<file path="src/rtl/seg7_pkg.sv">
// Shared constants for the 7-segment scan reader: active-low segment codes,
// slot indices and the dwell FSM state type.
package seg7_pkg;

  localparam logic [6:0] SEG_0 = 7'b0000001;
  localparam logic [6:0] SEG_1 = 7'b1001111;
  localparam logic [6:0] SEG_2 = 7'b0010010;
  localparam logic [6:0] SEG_3 = 7'b0000110;
  localparam logic [6:0] SEG_4 = 7'b1001100;
  localparam logic [6:0] SEG_5 = 7'b0100100;
  localparam logic [6:0] SEG_6 = 7'b0100000;
  localparam logic [6:0] SEG_7 = 7'b0001111;
  localparam logic [6:0] SEG_8 = 7'b0000000;
  localparam logic [6:0] SEG_9 = 7'b0000100;

  localparam int SLOT_SEC_ONES = 0;
  localparam int SLOT_SEC_TENS = 1;
  localparam int SLOT_MINS     = 2;
  localparam int NUM_SLOTS     = 3;

  typedef enum logic [1:0] {
    BLANK  = 2'd0,
    SETTLE = 2'd1,
    HELD   = 2'd2
  } scan_state_e;

  function automatic logic sel_is_onehot(input logic [2:0] sel);
    return (sel == 3'b001) || (sel == 3'b010) || (sel == 3'b100);
  endfunction

  // Nonzero but not one-hot: two or more digits driven at once.
  function automatic logic sel_is_invalid(input logic [2:0] sel);
    return (sel != 3'b000) && !sel_is_onehot(sel);
  endfunction

endpackage

</file>
<file path="src/rtl/seg7_scan_reader_if.sv">
// Display-side bus of the scan reader: multiplexed segment/select inputs and
// the published BCD frame with its status pulses.
interface seg7_scan_reader_if;

  logic [6:0] seg_in;
  logic [2:0] dig_sel;
  logic [3:0] sec_ones;
  logic [3:0] sec_tens;
  logic [3:0] mins;
  logic       frame_valid;
  logic       pattern_err;
  logic       sel_err;

  modport master (
    output seg_in, dig_sel,
    input  sec_ones, sec_tens, mins, frame_valid, pattern_err, sel_err
  );

  modport slave (
    input  seg_in, dig_sel,
    output sec_ones, sec_tens, mins, frame_valid, pattern_err, sel_err
  );

endinterface

</file>
<file path="src/rtl/seg7_pattern_to_bcd.sv">
// Combinational reverse lookup from an active-low segment code to BCD;
// valid_o is low for any code that is not one of the ten digits.
module seg7_pattern_to_bcd
  import seg7_pkg::*;
(
  input  logic [6:0] pattern_i,
  output logic [3:0] bcd_o,
  output logic       valid_o
);

  always_comb begin
    bcd_o   = 4'd0;
    valid_o = 1'b1;
    case (pattern_i)
      SEG_0:   bcd_o = 4'd0;
      SEG_1:   bcd_o = 4'd1;
      SEG_2:   bcd_o = 4'd2;
      SEG_3:   bcd_o = 4'd3;
      SEG_4:   bcd_o = 4'd4;
      SEG_5:   bcd_o = 4'd5;
      SEG_6:   bcd_o = 4'd6;
      SEG_7:   bcd_o = 4'd7;
      SEG_8:   bcd_o = 4'd8;
      SEG_9:   bcd_o = 4'd9;
      default: valid_o = 1'b0;
    endcase
  end

endmodule

</file>
<file path="src/rtl/seg7_scan_reader.sv">
// Samples the multiplexed segment bus, judges each stable digit dwell once,
// and publishes the three digits together when a full frame has been captured.
module seg7_scan_reader
  import seg7_pkg::*;
#(
  parameter int unsigned STABLE_CYCLES = 4
) (
  input  logic                clk,
  input  logic                rst,
  seg7_scan_reader_if.slave   bus
);

  localparam logic [7:0] STABLE_LIM = 8'(STABLE_CYCLES);

  logic [6:0]                      seg_q;
  logic [2:0]                      sel_q;
  logic [7:0]                      cnt_q, cnt_d;
  scan_state_e                     state_q, state_d;
  logic [NUM_SLOTS-1:0]            captured_q, captured_d;
  logic [NUM_SLOTS-1:0][3:0]       shadow_q, shadow_d;
  logic [NUM_SLOTS-1:0][3:0]       out_q, out_d;
  logic                            frame_valid_q, pattern_err_q, sel_err_q, sel_bad_q;
  logic                            change, judge, frame_done;
  logic [3:0]                      code_bcd;
  logic                            code_valid;

  seg7_pattern_to_bcd u_decode (
    .pattern_i (seg_q),
    .bcd_o     (code_bcd),
    .valid_o   (code_valid)
  );

  // A change is seen at the edge where the new value is registered.
  assign change = (bus.seg_in != seg_q) || (bus.dig_sel != sel_q);

  always_ff @(posedge clk) begin
    if (rst) begin
      state_q <= BLANK;
    end else begin
      state_q <= state_d;
    end
  end

  always_comb begin
    state_d = state_q;
    cnt_d   = cnt_q;
    judge   = 1'b0;
    if (change) begin
      if (sel_is_onehot(bus.dig_sel)) begin
        state_d = SETTLE;
        cnt_d   = 8'd1;
      end else begin
        state_d = BLANK;
        cnt_d   = 8'd0;
      end
    end else begin
      case (state_q)
        SETTLE: begin
          if (cnt_q >= STABLE_LIM) begin
            judge   = 1'b1;
            state_d = HELD;
          end else begin
            cnt_d = cnt_q + 8'd1;
          end
        end
        default: ;
      endcase
    end
  end

  // sel_q is one-hot whenever a judge happens, so it doubles as the slot mask.
  assign frame_done = judge && code_valid && ((captured_q | sel_q) == 3'b111);

  always_comb begin
    captured_d = captured_q;
    if (judge) begin
      if (!code_valid || frame_done) begin
        captured_d = '0;
      end else begin
        captured_d = captured_q | sel_q;
      end
    end
  end

  for (genvar gi = 0; gi < NUM_SLOTS; gi++) begin : g_slot
    assign shadow_d[gi] = (judge && code_valid && sel_q[gi]) ? code_bcd : shadow_q[gi];
    assign out_d[gi]    = frame_done ? shadow_d[gi] : out_q[gi];
  end

  always_ff @(posedge clk) begin
    if (rst) begin
      seg_q         <= '0;
      sel_q         <= '0;
      cnt_q         <= '0;
      captured_q    <= '0;
      shadow_q      <= '0;
      out_q         <= '0;
      frame_valid_q <= 1'b0;
      pattern_err_q <= 1'b0;
      sel_err_q     <= 1'b0;
      sel_bad_q     <= 1'b0;
    end else begin
      seg_q         <= bus.seg_in;
      sel_q         <= bus.dig_sel;
      cnt_q         <= cnt_d;
      captured_q    <= captured_d;
      shadow_q      <= shadow_d;
      out_q         <= out_d;
      frame_valid_q <= frame_done;
      pattern_err_q <= judge && !code_valid;
      sel_bad_q     <= sel_is_invalid(sel_q);
      sel_err_q     <= sel_is_invalid(sel_q) && !sel_bad_q;
    end
  end

  assign bus.sec_ones    = out_q[SLOT_SEC_ONES];
  assign bus.sec_tens    = out_q[SLOT_SEC_TENS];
  assign bus.mins        = out_q[SLOT_MINS];
  assign bus.frame_valid = frame_valid_q;
  assign bus.pattern_err = pattern_err_q;
  assign bus.sel_err     = sel_err_q;

endmodule

</file>
<file path="src/flat_wrapper.sv">
// flat-port wrapper written by rule: the top's interface ports become plain ports
module seg7_scan_reader_flat import seg7_pkg::*;
#(
  parameter int unsigned STABLE_CYCLES = 4
)
  (clk, rst, bus_seg_in, bus_dig_sel, bus_sec_ones, bus_sec_tens, bus_mins, bus_frame_valid, bus_pattern_err, bus_sel_err);
  seg7_scan_reader_if bus_i ();
  input  logic clk;
  input  logic rst;
  input wire logic [$bits(bus_i.seg_in)-1:0] bus_seg_in;
  input wire logic [$bits(bus_i.dig_sel)-1:0] bus_dig_sel;
  output wire logic [$bits(bus_i.sec_ones)-1:0] bus_sec_ones;
  output wire logic [$bits(bus_i.sec_tens)-1:0] bus_sec_tens;
  output wire logic [$bits(bus_i.mins)-1:0] bus_mins;
  output wire logic [$bits(bus_i.frame_valid)-1:0] bus_frame_valid;
  output wire logic [$bits(bus_i.pattern_err)-1:0] bus_pattern_err;
  output wire logic [$bits(bus_i.sel_err)-1:0] bus_sel_err;
  assign bus_i.seg_in = bus_seg_in;
  assign bus_i.dig_sel = bus_dig_sel;
  assign bus_sec_ones = bus_i.sec_ones;
  assign bus_sec_tens = bus_i.sec_tens;
  assign bus_mins = bus_i.mins;
  assign bus_frame_valid = bus_i.frame_valid;
  assign bus_pattern_err = bus_i.pattern_err;
  assign bus_sel_err = bus_i.sel_err;
  seg7_scan_reader #(.STABLE_CYCLES(STABLE_CYCLES)) u_core (.clk(clk), .rst(rst), .bus(bus_i));
endmodule
</file>
<file path="config.mk">
export PLATFORM = ihp-sg13g2
export DESIGN_NAME = seg7_scan_reader_flat
export DESIGN_NICKNAME = d
export VERILOG_FILES = /design/src/rtl/seg7_pkg.sv /design/src/rtl/seg7_scan_reader_if.sv /design/src/rtl/seg7_pattern_to_bcd.sv /design/src/rtl/seg7_scan_reader.sv /design/src/flat_wrapper.sv
export SDC_FILE = /design/constraint.sdc
export NUM_CORES = 1
export LEC_CHECK = 0
export BUFFER_PORTS_ARGS = -buffer_cell sg13g2_buf_4
export CAP_MARGIN = 20
export CELL_PAD_IN_SITES_DETAIL_PLACEMENT = 0
export CELL_PAD_IN_SITES_GLOBAL_PLACEMENT = 1
export CORE_MARGIN = 22
export CORE_UTILIZATION = 35
export DETAILED_ROUTE_END_ITERATION = 8
export PLACE_DENSITY_LB_ADDON = 0.08
export REMOVE_ABC_BUFFERS = 1
export SYNTH_ARGS = -nofsm -noshare
export SYNTH_HDL_FRONTEND = slang
export SYNTH_SLANG_ARGS = --single-unit
</file>
<file path="constraint.sdc">
create_clock -name clk -period 2.1 [get_ports clk]
set_clock_uncertainty 0.05 [all_clocks]
set_input_delay 0.42 -clock clk [delete_from_list [all_inputs] [get_ports clk]]
set_output_delay 0.42 -clock clk [all_outputs]
set_load 0.05 [all_outputs]
</file>
==> impl_metrics.env, run 1 <==
export IMPL_run_status="complete, no violations"
export IMPL_drv_fanout=0
export IMPL_cts_tree="done"
export IMPL_worst_path_most_repeated_cell="nor2_1"
export IMPL_start_kind="flop"
export IMPL_yosys_most_used_dff="dfrbpq_1"
export IMPL_vias=2198
export IMPL_fp_dieH_um=165
export IMPL_critPathMaxFanout=8
export IMPL_critPathMaxStageDelay_ps=290
export IMPL_grt_usage=0.0490
export IMPL_drtAntennaViolNets=0
export IMPL_taps=0
export IMPL_cts_buffers=9
export IMPL_leakage_nw=533
export IMPL_fin_nets=394
export IMPL_hold_viol=0
export IMPL_dieWidth_um=165
export IMPL_coreArea_um2=14100
export IMPL_crit_buf_inv=2
export IMPL_design_area_um2=5920
export IMPL_fmaxAchievable_mhz=557
export IMPL_r2r_start="u_core.seg_q[3]"
export IMPL_crit_path_end_kind="flop"
export IMPL_clkLatencyLatePin_ps=240
export IMPL_rsz0062_at_grt="no"
export IMPL_ys_warn_count=1
export IMPL_p_per_area_nw_per_um2=312
export IMPL_slew_limit_headroom=0.844
export IMPL_cp_required_ps=2170
export IMPL_syn_area_per_cell_um2=17.7
export IMPL_finalCritPeriodShare=0.855
export IMPL_dp_hpwl_um=7010
export IMPL_maxSlewViolCount=0
export IMPL_num_rows=31
export IMPL_htreeDepth=3
export IMPL_firstDrtPassIters=4
export IMPL_postCtsSetupBuffers=0
export IMPL_drc=0
export IMPL_final_cell_mix="dfrbpq_1 (51), tiehi (51), buf_4 (35), nor2_1 (26), buf_1 (20)"
export IMPL_synthCells=288
export IMPL_antenna_found_initial=0
export IMPL_clk_pin_slew_worst_paths_ps=50
export IMPL_start_util=0.361
export IMPL_dpl_cell_area_um2=5760
export IMPL_crit_arrival_ps=1860
export IMPL_clk_path_buf_depth=2
export IMPL_finalSetupViolCount=0
export IMPL_wl_per_cell_um=23.9
export IMPL_hold_start="u_core.sel_bad_q"
export IMPL_grt_max_degree=9
export IMPL_max_slew_worst_pin_slew_ps=390
export IMPL_critical_path_top_delay_family="simple AND/OR/NAND/NOR gates"
export IMPL_grt_pass1_vias=2362
export IMPL_routed_wl_um=9190
export IMPL_hold_class="reg -> reg"
export IMPL_cts_hold_buf=0
export IMPL_startpoint="u_core.seg_q[3]"
export IMPL_syn_to_final_growth_pct=16.3
export IMPL_yosysUniqueCellTypes=35
export IMPL_critPathKind="reg -> reg"
export IMPL_gp_congestion=0.482
export IMPL_syn_area_um2=5090
export IMPL_antenna_cells=0
export IMPL_cts_root_buffer="buf_4"
export IMPL_p_total_mw=1.85
export IMPL_synth_ff_latch_count=51
export IMPL_cap_violations=0
export IMPL_ys_seq_area_frac=0.491
export IMPL_slowest_stage="a21oi_1"
export IMPL_fin_tns_setup_ps=0
export IMPL_finalCriticalPeriod_ps=1790
export IMPL_ctsResizeCount=0
export IMPL_cp_cell_sequence="buf_1 > nor2_1 > nand4_1 > a21oi_1 > nor2_1 > buf_2 > nor4_1 > nor3_1"
export IMPL_drive_above_1_share=0.179
export IMPL_ios=27
export IMPL_ir_worst_vdd_uv=4610
export IMPL_r2r_slack_ps=310
export IMPL_overflow=0
export IMPL_grt_pass1_wl_um=14700
export IMPL_routed_via_density=5.71
export IMPL_die_area_um2=27100
export IMPL_io_buffers=26
export IMPL_drt_iter0_drc=95
export IMPL_cts_sinks=51
-- worst paths after layout --
| path | to | depth (start not counted) |
|---|---|---|
| setup / recovery | u_core.bus.mins[1] | 8 |
| hold / removal | u_core.bus.sel_err | 1 |
| setup reg to reg | u_core.bus.mins[1] | 8 |
| hold reg to reg | u_core.bus.sel_err | 1 |
-- state kept, by name, summed over array words and instances, names as in the netlist --
name	cells
u_core.shadow_q	12
u_core.cnt_q	8
u_core.seg_q	7
u_core.bus.mins	4
u_core.bus.sec_ones	4
u_core.bus.sec_tens	4
u_core.captured_q	3
u_core.sel_q	3
u_core.state_q	2
u_core.bus.frame_valid	1
u_core.bus.pattern_err	1
u_core.bus.sel_err	1
u_core.sel_bad_q	1
-- report_power, final --
part	internal [mW]	total (mW)	switching, mW
Clock	0.165	0.388	0.222
Combinational	0.0481	0.129	0.0811
Sequential	1.32	1.33	0.0111
-- cells by family after synthesis --
logic type | synth area share
xor gates and xnor gates | 0.0399
muxes | 0.0253
and+or+nand+nor | 0.286
other | 0.00143
AOI/OAI and AO/OA | 0.0951
buffers and inverters | 0.0613
DFF | 0.491
-- final cells by class --
type	count	area, µm²
inverter	7	38.1
tie	51	370
clock inverter	5	27.2
multi-input combinational	211	2280
fill	880	8200
clock buffer	9	131
timing repair buffer	51	582
sequential	51	2500
-- Yosys cell counts (2+ instances only) --
cell,number,share of area
dfrbpq_1,51,0.49
nand4_1,7,0.015
and2_1,11,0.020
nand3b_1,5,0.012
buf_4,3,0.0086
a22oi_1,8,0.017
nor2b_1,19,0.034
mux2_1,6,0.021
xor2_1,4,0.011
a21oi_1,14,0.025
xnor2_1,10,0.029
nand2b_1,2,0.0036
nor4_2,5,0.021
o21ai_1,11,0.020
nand3_1,9,0.016
nor3_1,17,0.030
or2_1,5,0.0089
nor4_1,8,0.017
and3_1,2,0.0050
buf_8,7,0.032
nand2_1,13,0.019
or4_1,2,0.0057
nor3_2,10,0.032
a21oi_2,10,0.029
buf_1,7,0.010
a21o_1,2,0.0050
inv_1,7,0.0075
nor2_1,26,0.037
-- metal layers --
layer,track usage,wire length [µm],up-vias
Metal3,0.0815,4120,34
Metal2,0.119,4970,975
Metal4,0,100,0
Metal1,-,-,1189
Metal5,0,0,-
-- through the flow --
step | setup slack, ps | hold slack (ps) | utilization | cells
after floorplan | 352 | 164 | - | 320
final | 305 | 182 | 0.419 | 385
after global routing | 91.9 | 194 | 0.419 | 385
after detailed placement | 162 | 173 | 0.408 | 371
after global placement | 128 | 168 | 0.408 | 371
after CTS | 339 | 187 | 0.419 | 385
Power figures use the tool's default switching activity.
==> inputs of run 2 (changes only) <==
REMOVE_ABC_BUFFERS = unset   (was 1)
==> run 2 against run 1 <==
  * Combinational power about the same
  * Utilization decreased by 0.10 points
  * Die area unchanged
  * Sequential power about the same
  * Critical endpoint is now u_core.bus.sec_ones[3]
  * Largest cell class unchanged
==> impl_metrics.env, run 2 (synthesis gave the netlist of run 1 again) <==
export IMPL_run_status="complete, no violations"
export IMPL_crit_path_end_kind="flop"
export IMPL_hold_path_endpoint="u_core.bus.sel_err"
export IMPL_num_rows=31
export IMPL_drt_metal2_wl_um=4640
export IMPL_fmaxAchievable_mhz=575
export IMPL_start_util=0.361
export IMPL_grt_pass1_vias=2377
export IMPL_fin_tns_setup_ps=0
export IMPL_fp_dieH_um=165
export IMPL_wl_per_cell_um=23.0
export IMPL_p_per_area_nw_per_um2=312
export IMPL_vias=2170
export IMPL_finalCritPeriodShare=0.828
export IMPL_cp_required_ps=2160
export IMPL_grt_pass1_wl_um=14500
export IMPL_drt_iter0_drc=119
export IMPL_r2r_slack_ps=360
export IMPL_r2r_start="u_core.seg_q[2]"
export IMPL_clk_path_buf_depth=2
export IMPL_hold_start="u_core.sel_bad_q"
export IMPL_max_slew_worst_pin_slew_ps=393
export IMPL_slowest_stage="dfrbpq_1"
export IMPL_wl_metal4_um=213
export IMPL_maxSlewViolCount=0
export IMPL_ctsResizeCount=0
export IMPL_final_core_util=0.418
export IMPL_cap_violations=0
export IMPL_internal_power_mw=1.53
export IMPL_final_cell_mix="dfrbpq_1 (51), tiehi (51), buf_4 (35), nor2_1 (26), buf_1 (25)"
export IMPL_drtAntennaViolNets=0
export IMPL_p_switching_uw=311
export IMPL_top_layer_used="Metal4"
export IMPL_crit_buf_inv=1
export IMPL_finalSetupViolCount=0
export IMPL_finalCriticalPeriod_ps=1740
export IMPL_critPathMaxStageDelay_ps=290
export IMPL_drive_above_1_share=0.168
export IMPL_switching_share=0.169
export IMPL_critPathMaxFanout=8
export IMPL_crit_arrival_ps=1800
export IMPL_p_total_mw=1.85
export IMPL_combPwrFrac=0.068
export IMPL_cts_hold_buf=0
export IMPL_hold_viol=0
export IMPL_r2r_end="u_core.bus.sec_ones[3]"
export IMPL_firstDrtPassIters=4
export IMPL_cts_tree="done"
export IMPL_p_clk_frac=0.210
export IMPL_largest_reg_flops=12
export IMPL_sequentialPowerShare=0.722
export IMPL_hold_class="reg -> reg"
export IMPL_dieWidth_um=165
export IMPL_grt_usage=0.0485
export IMPL_drc=0
export IMPL_die_area_um2=27100
export IMPL_gp_congestion=0.485
export IMPL_htreeDepth=3
export IMPL_reg_largest_list="u_core.shadow_q: 12 flops, u_core.cnt_q: 8 flops, u_core.seg_q: 7 flops"
export IMPL_antenna_cells=0
export IMPL_critical_path_top_delay_family="simple AND/OR/NAND/NOR gates"
export IMPL_cp_cell_sequence="xor2_1 > nand4_1 > a21oi_1 > or2_1 > buf_1 > a21oi_2 > nor3_2"
export IMPL_taps=0
export IMPL_ff2ff_path_depth=7
export IMPL_io_buffers=26
export IMPL_critPathKind="reg -> reg"
export IMPL_nFillCells=885
export IMPL_cts_root_buffer="buf_4"
export IMPL_routed_via_density=5.62
export IMPL_coreArea_um2=14100
export IMPL_slew_limit_headroom=0.843
export IMPL_fin_nets=395
export IMPL_clk_pin_slew_worst_paths_ps=50
export IMPL_postCtsSetupBuffers=0
export IMPL_clkLatencyLatePin_ps=240
export IMPL_ios=27
export IMPL_regMostFlops="u_core.shadow_q"
export IMPL_cts_sinks=51
export IMPL_drv_fanout=0
export IMPL_overflow=0
export IMPL_grt_max_degree=9
export IMPL_dp_hpwl_um=7020
export IMPL_cts_buffers=9
export IMPL_metal3WireLength_um=4020
export IMPL_ir_worst_vdd_uv=1940
export IMPL_rsz0062_at_grt="no"
export IMPL_leakage_nw=533
export IMPL_routed_wl_um=8880
export IMPL_start_kind="flop"
export IMPL_min_path_cells=1
export IMPL_syn_to_final_growth_pct=16.0
export IMPL_antenna_found_initial=0
-- run 2: cell type report --
class | count | area [µm²] | share of cell area
tie | 51 | 370 | 0.0627
clock inverter | 5 | 27.2 | 0.00461
sequential | 51 | 2500 | 0.423
clock buffer | 9 | 131 | 0.0221
inverter | 7 | 38.1 | 0.00645
timing repair buffer | 52 | 568 | 0.0961
multi-input combinational | 211 | 2280 | 0.385
-- run 2: layer usage --
layer | track usage | vias up
Metal1 | - | 1186
Metal2 | 0.122 | 952
Metal3 | 0.0772 | 32
Metal4 | 0 | 0
Metal5 | 0 | -
-- run 2: worst max path at each step --
stage	from	to	slack (ps)	cells past startpoint
6_report	u_core.seg_q[2]	u_core.bus.sec_ones[3]	360	7
5_1_grt	u_core.seg_q[2]	u_core.bus.sec_ones[3]	210	7
4_1_cts	u_core.seg_q[2]	u_core.bus.sec_ones[3]	350	7
3_5_place_dp	bus_seg_in[2]	u_core.bus.sec_ones[1]	210	9
3_3_place_gp	bus_seg_in[2]	u_core.bus.sec_ones[1]	250	9
2_1_floorplan	bus_seg_in[2]	u_core.bus.mins[0]	410	7
-- run 2: worst register-to-register path: cells and delay by family (launching register included) --
family | cells | stage delay, ps
compound gates | 2 | 400
simple gates | 3 | 460
xor+xnor | 1 | 150
flops | 1 | 290
buf+inv | 1 | 250
-- run 2: per-stage QoR --
stage	instances	instance area (µm²)	hold slack [ps]	worst slack (ps)
global placement	372	5750	170	250
finish	386	5910	187	361
global route	386	5910	210	206
CTS	386	5910	190	351
detailed placement	372	5750	175	213
floorplan	338	5460	164	406
-- run 2: power groups by stage --
stage / clock (mW) / sequential, mW / combinational [mW]
floorplan: 0 / 1.35 / 0.104
global placement: 0 / 1.35 / 0.126
detailed placement: 0 / 1.35 / 0.126
CTS: 0.410 / 1.33 / 0.126
global route: 0.444 / 1.33 / 0.143
finish: 0.387 / 1.33 / 0.126
==> inputs of run 3 (changes only) <==
clock period = 1.4 ns   (was 2.1 ns; I/O delays follow)
==> run 3 against run 2 <==
  * The run now ends with negative setup slack unresolved
  * Combinational power grew 120%
  * Clock power grew 54%
  * Sequential cell count is the same
  * Register-to-register slack lost 380 ps
  * Setup slack lost 380 ps
  * Sequential share of layout area shrank 4.8 points
  * Non-clock buffer count grew 62
  * Total power grew 55%
  * Global-route usage grew 0.36 points
==> impl_metrics.env, run 3 (synthesis gave the netlist of run 1 again) <==
export IMPL_holdWs_ps=143
export IMPL_start_util=0.361
export IMPL_antenna_found_initial=0
export IMPL_clk_path_buf_depth=2
export IMPL_min_path_cells=2
export IMPL_routed_wl_um=9830
export IMPL_start_kind="flop"
export IMPL_startpoint="u_core.seg_q[6]"
export IMPL_dp_hpwl_um=7470
export IMPL_cp_cell_sequence="xnor2_1 > nand4_1 > buf_4 > nor4_2 > nand2_2 > buf_4 > nor4_2 > nor3_2"
export IMPL_setup_slack_ps=-15.8
export IMPL_vias=2327
export IMPL_grt_max_degree=9
export IMPL_r2r_start="u_core.seg_q[6]"
export IMPL_regMostFlops="u_core.shadow_q"
export IMPL_die_area_um2=27100
export IMPL_cts_buffers=9
export IMPL_grt_pass1_wl_um=15600
export IMPL_num_rows=31
export IMPL_hold_viol=0
export IMPL_antenna_cells=0
export IMPL_hold_class="in -> reg"
export IMPL_ir_worst_vdd_uv=6390
export IMPL_p_per_area_nw_per_um2=429
export IMPL_rsz0062_at_grt="yes"
export IMPL_syn_to_final_growth_pct=31.0
export IMPL_ff_latch_area_um2=2500
export IMPL_nFillCells=877
export IMPL_cp_required_ps=1470
export IMPL_finalCriticalPeriod_ps=1420
export IMPL_dieWidth_um=165
export IMPL_ios=27
export IMPL_drive_above_1_share=0.281
export IMPL_maxSlewViolCount=0
export IMPL_largest_reg_flops=12
export IMPL_clk_pin_slew_worst_paths_ps=50
export IMPL_firstDrtPassIters=4
export IMPL_crit_buf_inv=2
export IMPL_final_core_util=0.473
export IMPL_cts_sinks=51
export IMPL_reg_largest_list="u_core.shadow_q: 12 flops, u_core.cnt_q: 8 flops, u_core.seg_q: 7 flops"
export IMPL_critical_path_top_delay_family="simple AND/OR/NAND/NOR gates"
export IMPL_finalSetupViolCount=6
export IMPL_critPathMaxStageDelay_ps=220
export IMPL_cts_root_buffer="buf_4"
export IMPL_multi_input_area_um2=2400
export IMPL_wl_per_cell_um=21.9
export IMPL_gp_congestion=0.488
export IMPL_cts_hold_buf=0
export IMPL_drt_iter0_drc=62
export IMPL_leakage_nw=492
export IMPL_routed_via_density=5.19
export IMPL_overflow=0
export IMPL_fp_dieH_um=165
export IMPL_final_common_cell="tiehi"
export IMPL_coreArea_um2=14100
export IMPL_max_slew_worst_pin_slew_ps=215
export IMPL_fmaxAchievable_mhz=706
export IMPL_crit_cells=8
export IMPL_drv_fanout=0
export IMPL_critPathMaxFanout=4
export IMPL_io_buffers=26
export IMPL_clkLatencyLatePin_ps=240
export IMPL_slew_limit_headroom=0.914
export IMPL_violations="negative setup slack"
export IMPL_place_ws_ps=-191
export IMPL_ff2ff_path_depth=8
export IMPL_drtAntennaViolNets=0
export IMPL_crit_arrival_ps=1480
export IMPL_taps=0
export IMPL_cap_violations=0
export IMPL_critPathKind="reg -> reg"
export IMPL_hold_start="bus_seg_in[0]"
export IMPL_grt_usage=0.0521
export IMPL_finalCritPeriodShare=1.01
export IMPL_htreeDepth=3
export IMPL_run_status="finished, violations left"
export IMPL_crit_path_end_kind="flop"
export IMPL_cts_tree="done"
export IMPL_slowest_stage="nor4_2"
export IMPL_final_cell_mix="tiehi (51), buf_1 (50), dfrbpq_1 (48), buf_4 (41), buf_2 (26)"
export IMPL_fin_nets=457
export IMPL_grt_pass1_vias=2509
export IMPL_drc=0
run 3: path summary, 6_finish.rpt:
path | slack [ps] | end
worst min-delay path | 140 | u_core.seg_q[0]
worst max register to register | -20 | u_core.bus.sec_ones[1]
worst min register to register | 200 | u_core.bus.sel_err
worst max-delay path | -20 | u_core.bus.sec_ones[1]
run 3: stage by stage:
step | setup TNS (ps) | power (mW) | cell area (µm²) | cells
floorplan | -1770 | 2.18 | 5460 | 338
global placement | -4080 | 2.27 | 6220 | 420
detailed placement | -4190 | 2.27 | 6220 | 420
CTS | -201 | 2.87 | 6480 | 440
global route | -2560 | 2.96 | 6670 | 448
finish | -37.2 | 2.86 | 6670 | 448
run 3: area by class of cell:
class | instances | share of cell area
Multi-Input combinational cell | 211 | 0.359
Sequential cell | 51 | 0.375
Inverter | 7 | 0.00571
Clock inverter | 5 | 0.00408
Timing Repair Buffer | 114 | 0.181
Tie cell | 51 | 0.0555
Clock buffer | 9 | 0.0196
run 3: routing by layer:
metal	share of wire	GRT usage	routed length (µm)
Metal5	0	0	0
Metal2	0.57	0.138	5620
Metal3	0.42	0.0776	4110
Metal4	0.011	0	106
run 3: power by group:
part / switching [mW] / internal [mW]
registers: 0.00777 / 1.98
clock network: 0.348 / 0.249
logic: 0.149 / 0.124
total: 0.505 / 2.36
run 3: repair_timing:
action                     CTS  global route
setup buffers                6             8
pin swaps                   10            29
cloned                       0             0
resized for setup           16            24
setup endpoints to repair   27            33
